==> config.mk <==
export PLATFORM = asap7
export DESIGN_NAME = rx_nrzi_unstuff
export DESIGN_NICKNAME = d
export VERILOG_FILES = /design/src/rtl/rx_nrzi_unstuff.sv
export SDC_FILE = /design/constraint.sdc
export NUM_CORES = 1
export LEC_CHECK = 0
export BUFFER_PORTS_ARGS = -buffer_cell BUFx2_ASAP7_75t_R
export CAP_MARGIN = 25
export CORE_UTILIZATION = 45
export CORNER = WC
export DETAILED_ROUTE_END_ITERATION = 10
export PLACE_DENSITY = 0.76
export SYNTH_ARGS = -nofsm -noshare
export SYNTH_HDL_FRONTEND = slang
export SYNTH_SLANG_ARGS = --single-unit
==> constraint.sdc <==
# times in ps, capacitances in fF
create_clock -name clock_i -period 770 [get_ports clock_i]
set_clock_uncertainty 20 [all_clocks]
set_input_delay 38.5 -clock clock_i [delete_from_list [all_inputs] [get_ports clock_i]]
set_output_delay 38.5 -clock clock_i [all_outputs]
set_load 2 [all_outputs]
==> src/rtl/rx_nrzi_unstuff.sv <==
// USB2 receive back end: NRZI decode, SYNC hunt, bit unstuffing, LSB-first byte
// assembly and EOP/stuff-error detection on 0..2 recovered bits per cycle.
module rx_nrzi_unstuff #(
  parameter int SYNC_ZEROS = 5,
  parameter int STUFF_LEN  = 6
) (
  input  logic       clock_i,
  input  logic       reset_i,
  input  logic [1:0] bit_in_i,
  input  logic [1:0] bit_cnt_i,
  input  logic       se0_i,
  output logic [7:0] rx_data_o,
  output logic       rx_valid_o,
  output logic       rx_active_o,
  output logic       rx_eop_o,
  output logic       rx_error_o
);

  localparam logic [1:0] S_IDLE  = 2'd0;
  localparam logic [1:0] S_DATA  = 2'd1;
  localparam logic [1:0] S_ABORT = 2'd2;

  logic [1:0] state_q, state_d;
  logic       prev_q, prev_d;
  logic [2:0] ones_q, ones_d;
  logic [2:0] zeros_q, zeros_d;
  logic [2:0] idx_q, idx_d;
  logic [7:0] shift_q, shift_d;
  logic [7:0] data_q, data_d;
  logic       valid_q, valid_d;
  logic       eop_q, eop_d;
  logic       err_q, err_d;

  logic [1:0] nb;
  logic       lvl;
  logic       dec;

  // Both bits of a slip cycle are walked in order; the second bit sees the
  // state left by the first, so a SYNC completing on bit 0 lets bit 1 be data.
  always_comb begin
    state_d = state_q;
    prev_d  = prev_q;
    ones_d  = ones_q;
    zeros_d = zeros_q;
    idx_d   = idx_q;
    shift_d = shift_q;
    data_d  = data_q;
    valid_d = 1'b0;
    eop_d   = 1'b0;
    err_d   = 1'b0;
    lvl     = 1'b0;
    dec     = 1'b0;
    nb      = (bit_cnt_i == 2'd3) ? 2'd2 : bit_cnt_i;

    if (se0_i) begin
      zeros_d = 3'd0;
      if (state_q != S_IDLE) begin
        if (state_q == S_DATA) begin
          eop_d = 1'b1;
          err_d = (idx_q != 3'd0);
        end
        state_d = S_IDLE;
        prev_d  = 1'b1;
        ones_d  = 3'd0;
        idx_d   = 3'd0;
      end
    end else begin
      for (int b = 0; b < 2; b++) begin
        if (b < int'(nb)) begin
          lvl    = bit_in_i[b[0]];
          dec    = (lvl == prev_d);
          prev_d = lvl;
          case (state_d)
            S_IDLE: begin
              if (!dec) begin
                if (zeros_d != 3'd7) zeros_d = zeros_d + 3'd1;
              end else if ({29'd0, zeros_d} >= SYNC_ZEROS) begin
                state_d = S_DATA;
                ones_d  = 3'd1;
                idx_d   = 3'd0;
                zeros_d = 3'd0;
              end else begin
                zeros_d = 3'd0;
              end
            end
            S_DATA: begin
              if ({29'd0, ones_d} == STUFF_LEN) begin
                if (dec) begin
                  eop_d   = 1'b1;
                  err_d   = 1'b1;
                  state_d = S_ABORT;
                end else begin
                  ones_d = 3'd0;
                end
              end else begin
                ones_d  = dec ? ones_d + 3'd1 : 3'd0;
                shift_d = {dec, shift_d[7:1]};
                idx_d   = idx_d + 3'd1;
                if (idx_d == 3'd0) begin
                  data_d  = shift_d;
                  valid_d = 1'b1;
                end
              end
            end
            default: ;
          endcase
        end
      end
    end
  end

  always_ff @(posedge clock_i or negedge reset_i) begin
    if (!reset_i) begin
      state_q <= S_IDLE;
      prev_q  <= 1'b1;
      ones_q  <= 3'd0;
      zeros_q <= 3'd0;
      idx_q   <= 3'd0;
      shift_q <= 8'd0;
      data_q  <= 8'd0;
      valid_q <= 1'b0;
      eop_q   <= 1'b0;
      err_q   <= 1'b0;
    end else begin
      state_q <= state_d;
      prev_q  <= prev_d;
      ones_q  <= ones_d;
      zeros_q <= zeros_d;
      idx_q   <= idx_d;
      shift_q <= shift_d;
      data_q  <= data_d;
      valid_q <= valid_d;
      eop_q   <= eop_d;
      err_q   <= err_d;
    end
  end

  assign rx_data_o   = data_q;
  assign rx_valid_o  = valid_q;
  assign rx_active_o = (state_q == S_DATA);
  assign rx_eop_o    = eop_q;
  assign rx_error_o  = err_q;

endmodule

Yosys cells after proc, flatten, opt, wreduce, memory -nomap -nowiden

Index checks and enable logic that the tools add are counted.

Add/sub/neg operators: 6
Multiply operators: 0
Divide/modulo/power cells: 0
Order comparisons: 4
Eq/ne operators: 10
Shift operators: 0
Multiplexer cells: 97
Bitwise logic cells: 0
Reductions and logical operators: 6

Operators by type and width:

| cell                                                       | count |
|---|---|
| two-way mux 8 bit                                          | 14 |
| two-way mux 3 bit                                          | 35 |
| two-way mux 1 bit                                          | 28 |
| two-way mux 2 bit                                          | 14 |
| one-hot mux 3 bit (2 select lines)                         | 4 |
| adder 3 x 1 -> 3 bit (second input constant)               | 6 |
| one-hot mux 2 bit (2 select lines)                         | 2 |
| equality test 3 bit (second input constant)                | 2 |
| >= comparator 3 bit (second input constant)                | 2 |
| logical NOT 3 bit                                          | 2 |
| != test 3 bit (second input constant)                      | 2 |
| equality test 2 x 1 -> 1 bit (second input constant)       | 2 |
| logical NOT 2 bit                                          | 2 |
| less-than comparator 1 x 2 -> 1 bit (first input constant) | 2 |
| nonzero test 3 bit                                         | 1 |
| equality test 1 bit                                        | 2 |
| equality test 2 bit (second input constant)                | 1 |
| != test 2 x 1 -> 1 bit (second input constant)             | 1 |
| nonzero test 2 bit                                         | 1 |

Register bits: 31
Latch bits: 0
Memory bits (writable): 0
Bits in read-only memories: 0
Bits of input ports: 7
Output and inout bits: 12
Memories kept: 0

Logic depth before layout (Yosys ltp)

Gate-level depths: netlist (run 1).

Word-level depth: 13
Depth in mapped cells: 10
Depth with buffers taken out: 9

Worst setup path after synthesis (run 1)

Ideal clock, no wire load.

Path kind: register to register
From: reg ones_q[0]
To: reg data_q[7] (netlist: rx_data_o[7])
Data arrival time: 524.9 ps
Required time: 714.4 ps
Slack: 189.4 ps
Cell stages (with the launch flop): 11
Path buffers: 2
Period minus slack after synthesis: 580.6 ps
Path through: DFFASRHQNx1 > INVx1 > OR3x1 > BUFx2 > AO21x1 > AO32x1 > NAND3x1 > OR3x2 > AOI21x1 > BUFx6f > OA222x2

Cells in the longest elaborated chain, start to end: 11
Elaborated cells between the ends (all ways): 29
Those cells by class: 2 x add/sub; 3 x eq/ne; 23 x mux; 1 x reduce/logical

Ends and longest elaborated chain:

| element                            | line | RTL |
|---|---|---|
| start: declaration                 | 25   | `logic [2:0] ones_q, ones_d;` |
| start signal: assignment           | 127  | `ones_q <= ones_d;` |
| equality test 3 bit                | 87   | `if ({29'd0, ones_d} == STUFF_LEN) begin` |
| two-way mux 3 bit                  | 87   |  |
| one-hot mux 3 bit (2 select lines) | 73   | `case (state_d)` |
| two-way mux 3 bit                  | 69   | `if (b < int'(nb)) begin` |
| two-way mux 3 bit                  | 55   | `if (se0_i) begin` |
| adder 3 x 1 -> 3 bit               | 98   | `idx_d = idx_d + 3'd1;` |
| logical NOT 3 bit                  | 99   | `if (idx_d == 3'd0) begin` |
| two-way mux 8 bit                  | 99   |  |
| two-way mux 8 bit                  | 87   |  |
| two-way mux 8 bit                  | 73   |  |
| two-way mux 8 bit *                | 69   |  |
| end signal: assignment             | 131  | `data_q <= data_d;` |
| end: declaration                   | 29   | `logic [7:0] data_q, data_d;` |

Every way passes the cells marked *; elsewhere a longest branch is shown, timed or not. The select of a mux whose other input is x is not followed.
A chain may end at the register's enable or synchronous reset.

Worst setup path in the final report (run 1)

Ends and elaborated chain as after synthesis.

==> results of run 1 <==
## final cells by class
| cell class | instances | share of cell area, % |
|---|---|---|
| multi-input combinational | 174 | 51.1 |
| sequential | 30 | 29.9 |
| timing repair buffer | 28 | 5.36 |
| tap | 62 | 4.75 |
| tie | 30 | 3.45 |
| inverter | 29 | 3.33 |
| clock buffer | 8 | 2.14 |
## state kept, by name, summed over array words and instances (netlist names), 2 cells and up
register   flops
idx_q          3
ones_q         3
rx_data_o      8
shift_q        7
state_q        2
zeros_q        3
## power groups by stage
stage	Combinational, mW	Sequential [mW]	Clock [mW]
floorplan	0.0332	0.0394	0
global placement	0.0363	0.0404	0
detailed placement	0.0368	0.0405	0
CTS	0.0374	0.0396	0.0268
global route	0.0395	0.0401	0.0282
finish	0.0378	0.0397	0.0264
## stage by stage
stage / instances / hold WS, ps / utilization [%] / cell area (um2) / power (mW)
after floorplan: 277 / -24.3 / - / 34.7 / 0.0726
after global placement: 346 / 63.3 / 51.1 / 36.8 / 0.0767
final: 361 / 2.86 / 53.0 / 38.1 / 0.104
after global routing: 361 / 2.34 / 53.0 / 38.1 / 0.108
after detailed placement: 346 / 63.5 / 51.1 / 36.8 / 0.0773
after CTS: 361 / 2.24 / 53.0 / 38.1 / 0.104
## critical path: cells and delay by family (launching register included)
| kind | cells | cell delay (ps) |
|---|---|---|
| simple gates | 5 | 292 |
| compound gates | 2 | 159 |
| buf+inv | 1 | 53 |
| flops | 1 | 134 |
## cells in the final DEF (no fill, tap or decap), drive strengths merged, types with 2 or more instances in the layout
cell type  count
BUF           36
DFFASRHQN     30
TIEHI         30
INV           29
NAND2         20
AND3          18
OA21          16
AO21          16
AOI21         13
OR2           10
OAI21          9
NOR2           8
OA22           8
AO32           7
AND2           6
OA211          5
AO221          5
OR3            5
OAI22          4
NAND3          3
AOI211         3
AND4           3
OR4            2
XNOR2          2
NOR3           2
OA222          2
## cell families after synthesis
family / Yosys count / share of synthesized area, %
buf+inv: 43 / 7.55
other cells: 1 / 0.131
simple gates: 78 / 23.0
flops: 30 / 34.0
compound gates: 93 / 33.8
xor+xnor: 3 / 1.44
## metal layers
metal / track usage (%) / up-vias
M5: 1.93 / 0
M1: - / 959
M4: 1.31 / 18
M2: 18.3 / 1414
M6: 0 / 0
M3: 15.5 / 184
M7: 0 / -
## worst paths after layout
check,from,end,depth (start not counted)
max in group asynchronous,reset_i,ones_q[0],5
max reg2reg,ones_q[0],rx_data_o[7],8
min,bit_in_i[1],prev_q,4
max,ones_q[0],rx_data_o[7],8
min reg2reg,rx_data_o[2],rx_data_o[2],1
min in group asynchronous,reset_i,prev_q,5
==> flow_summary.toml, run 1 <==
[place]
pre_cts_slack_ps = 92.8
hpwl_um = 502
portBuffers = 18
gp_congestion = 0.596

[power_and_ir_drop]
p_leak_nw = 407
pwr-share-seq_pct = 38.2
cellPowerDensity_nw_per_um2 = 2730
internal-power_mw = 0.0645
p_switching_mw = 0.0390
vdd_drop_max_v = 0.000728
combinationalPowerShare_pct = 36.4
switching_share_pct = 37.6
clock_power_share_pct = 25.4

[synthesis]
ys_ff_latch = 30
yosys_warnings = 1
synthArstFlopShare_pct = 100
yosysUniqueCellTypes = 41
synth_area_leaders = "DFFASRHQNx1, NAND2x1, OA21x2"
yosys.area.top_type_share_pct = 34.0
yosysSeqAreaShare_pct = 34.0
synthTopCellsByCount = "DFFASRHQNx1, INVx1, NAND2x1, AND3x1"
ys.flop_type = "DFFASRHQNx1"
avgSynthCellArea_um2 = 0.135
synthesis.area_um2 = 33.4
synthMostInstantiatedCell = "DFFASRHQNx1"
synthCells = 248
yosys.area.top_type = "DFFASRHQNx1"

[critical_path]
required_ps = 800
cp-start-kind = "flip-flop"
worst_path_max_delay_cell = "DFFASRHQNx1"
critical_path_class = "reg2reg"
path_cells = "INVx1 > OR3x1 > AND4x1 > OR3x2 > NOR3x1 > OR3x2 > AOI21x1 > OA222x2"
cpMostUsedCell = "OR3x2"
cp.arrival_ps = 716
cp_max_fo = 11
rrSetupSlack_ps = 83
slowest_delay_ps = 134
end_kind = "flip-flop"

[route]
ant_nets = 0
via_per_inst = 7.13
post_drt_wl_per_cell_um = 1.88
vias = 2575
dr.pass1.iters = 4
finalWirelength_um = 677
route.top_layer_used = "M5"
drt-initial-drc-count = 87
m3_length_um = 340
wl_m4_um = 59
drcViolationCount = 0
wl_m2_um = 262

[sta]
fin_crit_sh_pct = 89.2
finalSetupTns_ps = 0
fmaxAchievable_ghz = 1.46
setup_viol = 0
slew_violations = 0
fin_crit_ps = 687
grt_setup_unrepaired = "no"
hold_violations = 0
worst_pin_slew_ps = 196
slew_headroom_pct = 38.9
setup_slack_ps = 83.4

[cells_and_area]
multiInputGateArea_um2 = 19.5
fillers = 381
areaGrowthSynthToFinish_pct = 14.0
final_nets = 305
drive_gt1_share_pct = 31.4
regArea_um2 = 11.4
diodes = 0

[global_route]
grt_max_degree = 30
grt_pass1_vias = 2301
grt_remaining_overflow = 0
grt_first_pass_wirelength_mm = 1.12
track_usage_pct = 7.64

[clocking]
cts_hold_buf = 7
htree_levels = 2
cts.repair.resized = 0
cts_buffers = 5
cts_setup_buffers = 0
clk_latency_ps = 74
cts_tree = "done"
clk_pin_slew_ps = 45
cts_sinks = 30
clock-root-buffer = "BUFx2"
cts.path.max_buffers = 2

[floorplan]
start_util_pct = 46.5
die_x_um = 10.6
die_h_um = 10.6
io_pins = 19
fp.dieArea_um2 = 113
core_region_area_um2 = 71.9
rows = 31

[run]
maxCapViolCount = 0

[run_status]
run_status = "completed"

[worst_hold_path]
hold_path.class = "in2reg"
Note: power is estimated with default switching activity, not from simulation.
==> run 2: changes to the inputs <==
--- a/config.mk
+++ b/config.mk
@@ -5,10 +5,11 @@
 export SDC_FILE = /design/constraint.sdc
 export NUM_CORES = 1
 export LEC_CHECK = 0
-export BUFFER_PORTS_ARGS = -buffer_cell BUFx2_ASAP7_75t_R
+export BUFFER_PORTS_ARGS = -buffer_cell BUFx4_ASAP7_75t_R
 export CAP_MARGIN = 25
 export CORE_UTILIZATION = 45
 export CORNER = WC
+export CTS_CLUSTER_SIZE = 14
 export DETAILED_ROUTE_END_ITERATION = 10
 export PLACE_DENSITY = 0.76
 export SYNTH_ARGS = -nofsm -noshare
==> flow_summary.toml, run 2 (synthesis gave the netlist of run 1 again) <==
[sta]
hold_ws_ps = -0.620
grt_setup_unrepaired = "no"
slew_headroom_pct = 37.1
fin_crit_sh_pct = 89.7
setup_slack_ps = 79.0
setup_viol = 0
fmaxAchievable_ghz = 1.45
worst_pin_slew_ps = 201
hold_violations = 1
fin_crit_ps = 691
finalSetupTns_ps = 0
slew_violations = 0

[power_and_ir_drop]
pwr-share-seq_pct = 39.6
vdd_drop_max_v = 0.000765
switching_share_pct = 39.3
internal-power_mw = 0.0602
clock_power_share_pct = 22.6
p_switching_mw = 0.0393
p_leak_nw = 418
cellPowerDensity_nw_per_um2 = 2630
combinationalPowerShare_pct = 37.8

[clocking]
cts_buffers = 5
cts_tree = "done"
clk_latency_ps = 77
cts_sinks = 30
cts_setup_buffers = 0
clock-root-buffer = "BUFx2"
htree_levels = 2
cts.path.max_buffers = 2
clk_pin_slew_ps = 48

[cells_and_area]
drive_gt1_share_pct = 30.0
diodes = 0
stdcell_count = 355
mostFrequentLayoutCells = "DFFASRHQNx1, TIEHIx1, INVx1"
post-route-util_pct = 52.9
largest_reg_flops = 8
areaGrowthSynthToFinish_pct = 13.9
final_nets = 299
fillers = 384

[critical_path]
cp.arrival_ps = 722
critical_path_class = "reg2reg"
required_ps = 801
path_buf_inv = 0
worst_path_max_delay_cell = "DFFASRHQNx1"
path_cells = "OA21x2 > AND3x4 > OR2x6 > AND3x1 > NAND3x1 > OR3x2 > AOI21x1 > OA222x2"
slowest_delay_ps = 147
cp_max_fo = 11
end_kind = "flip-flop"
cp-start-kind = "flip-flop"
path_delay_family = "simple AND/OR/NAND/NOR gates"

[route]
vias = 2515
wl_m4_um = 65
m3_length_um = 311
post_drt_wl_per_cell_um = 1.81
drcViolationCount = 0
route.top_layer_used = "M5"
drt-initial-drc-count = 85
wl_m2_um = 248
via_per_inst = 7.08
finalWirelength_um = 643
dr.pass1.iters = 4
ant_nets = 0

[run_status]
run_status = "finished, violations left"
violations = "negative hold slack"

[floorplan]
core_region_area_um2 = 71.9
rows = 31
die_h_um = 10.6
start_util_pct = 46.5
die_x_um = 10.6
fp.dieArea_um2 = 113
io_pins = 19

[global_route]
grt_max_degree = 34
grt_pass1_vias = 2260
grt_remaining_overflow = 0
track_usage_pct = 7.32
grt_first_pass_wirelength_mm = 1.06

[place]
gp_congestion = 0.568
dp_cells = 344
hpwl_um = 478
portBuffers = 18
pre_cts_slack_ps = 91.9

[run]
maxCapViolCount = 0

[worst_hold_path]
hold_path.class = "in2reg"
==> run 2: timing repair <==
action                                 in CTS  in global routing
hold buffers                                3                  0
gates resized for setup                     0                  0
endpoints found under the hold margin      31                  0
==> run 2: area by class of cell <==
type	instances	area, um2	share of cell area [%]
Clock buffer	6	0.539	1.42
Clock inverter	2	0.146	0.383
Inverter	29	1.27	3.33
Multi-Input combinational cell	174	19.5	51.2
Sequential cell	30	11.4	29.9
Tap cell	62	1.81	4.75
Tie cell	30	1.31	3.45
Timing Repair Buffer	22	2.13	5.60
==> run 2: power groups by stage <==
stage / combinational, mW / clock (mW) / sequential [mW]
3_3_place_gp: 0.0367 / 0 / 0.0404
2_1_floorplan: 0.0332 / 0 / 0.0394
3_5_place_dp: 0.0372 / 0 / 0.0404
4_1_cts: 0.0375 / 0.0228 / 0.0395
6_report: 0.0378 / 0.0226 / 0.0395
5_1_grt: 0.0396 / 0.0240 / 0.0399
==> run 2: stage by stage <==
stage / total power [mW] / cell area, um2
floorplan: 0.0726 / 34.7
global placement: 0.0771 / 37.1
detailed placement: 0.0776 / 37.1
CTS: 0.0998 / 38.0
global route: 0.104 / 38.0
finish: 0.0999 / 38.0
==> run 2: worst paths after layout <==
check,from,slack (ps),depth (start not counted),endpoint
worst max-delay path,state_q[1],79,8,rx_data_o[0]
worst min-delay path,se0_i,-0.6,2,rx_data_o[1]
worst max register to register,state_q[1],79,8,rx_data_o[0]
worst min register to register,rx_data_o[4],63,1,rx_data_o[4]
max in group asynchronous,reset_i,610,3,prev_q
min in group asynchronous,reset_i,23,3,idx_q[2]
==> run 2: layer usage <==
| metal | up-vias | track usage, % |
|---|---|---|
| M5 | 0 | 2.19 |
| M1 | 947 | - |
| M3 | 172 | 14.0 |
| M7 | - | 0 |
| M2 | 1375 | 17.8 |
| M4 | 21 | 1.67 |
| M6 | 0 | 0 |
==> run 2: worst reg2reg max path: stages (launching register included) <==
cell and delay [ps]:
DFFASRHQNx1 147, OA21x2 69, AND3x4 45, OR2x6 34, AND3x1 87, NAND3x1 32
OR3x2 75, AOI21x1 75, OA222x2 82
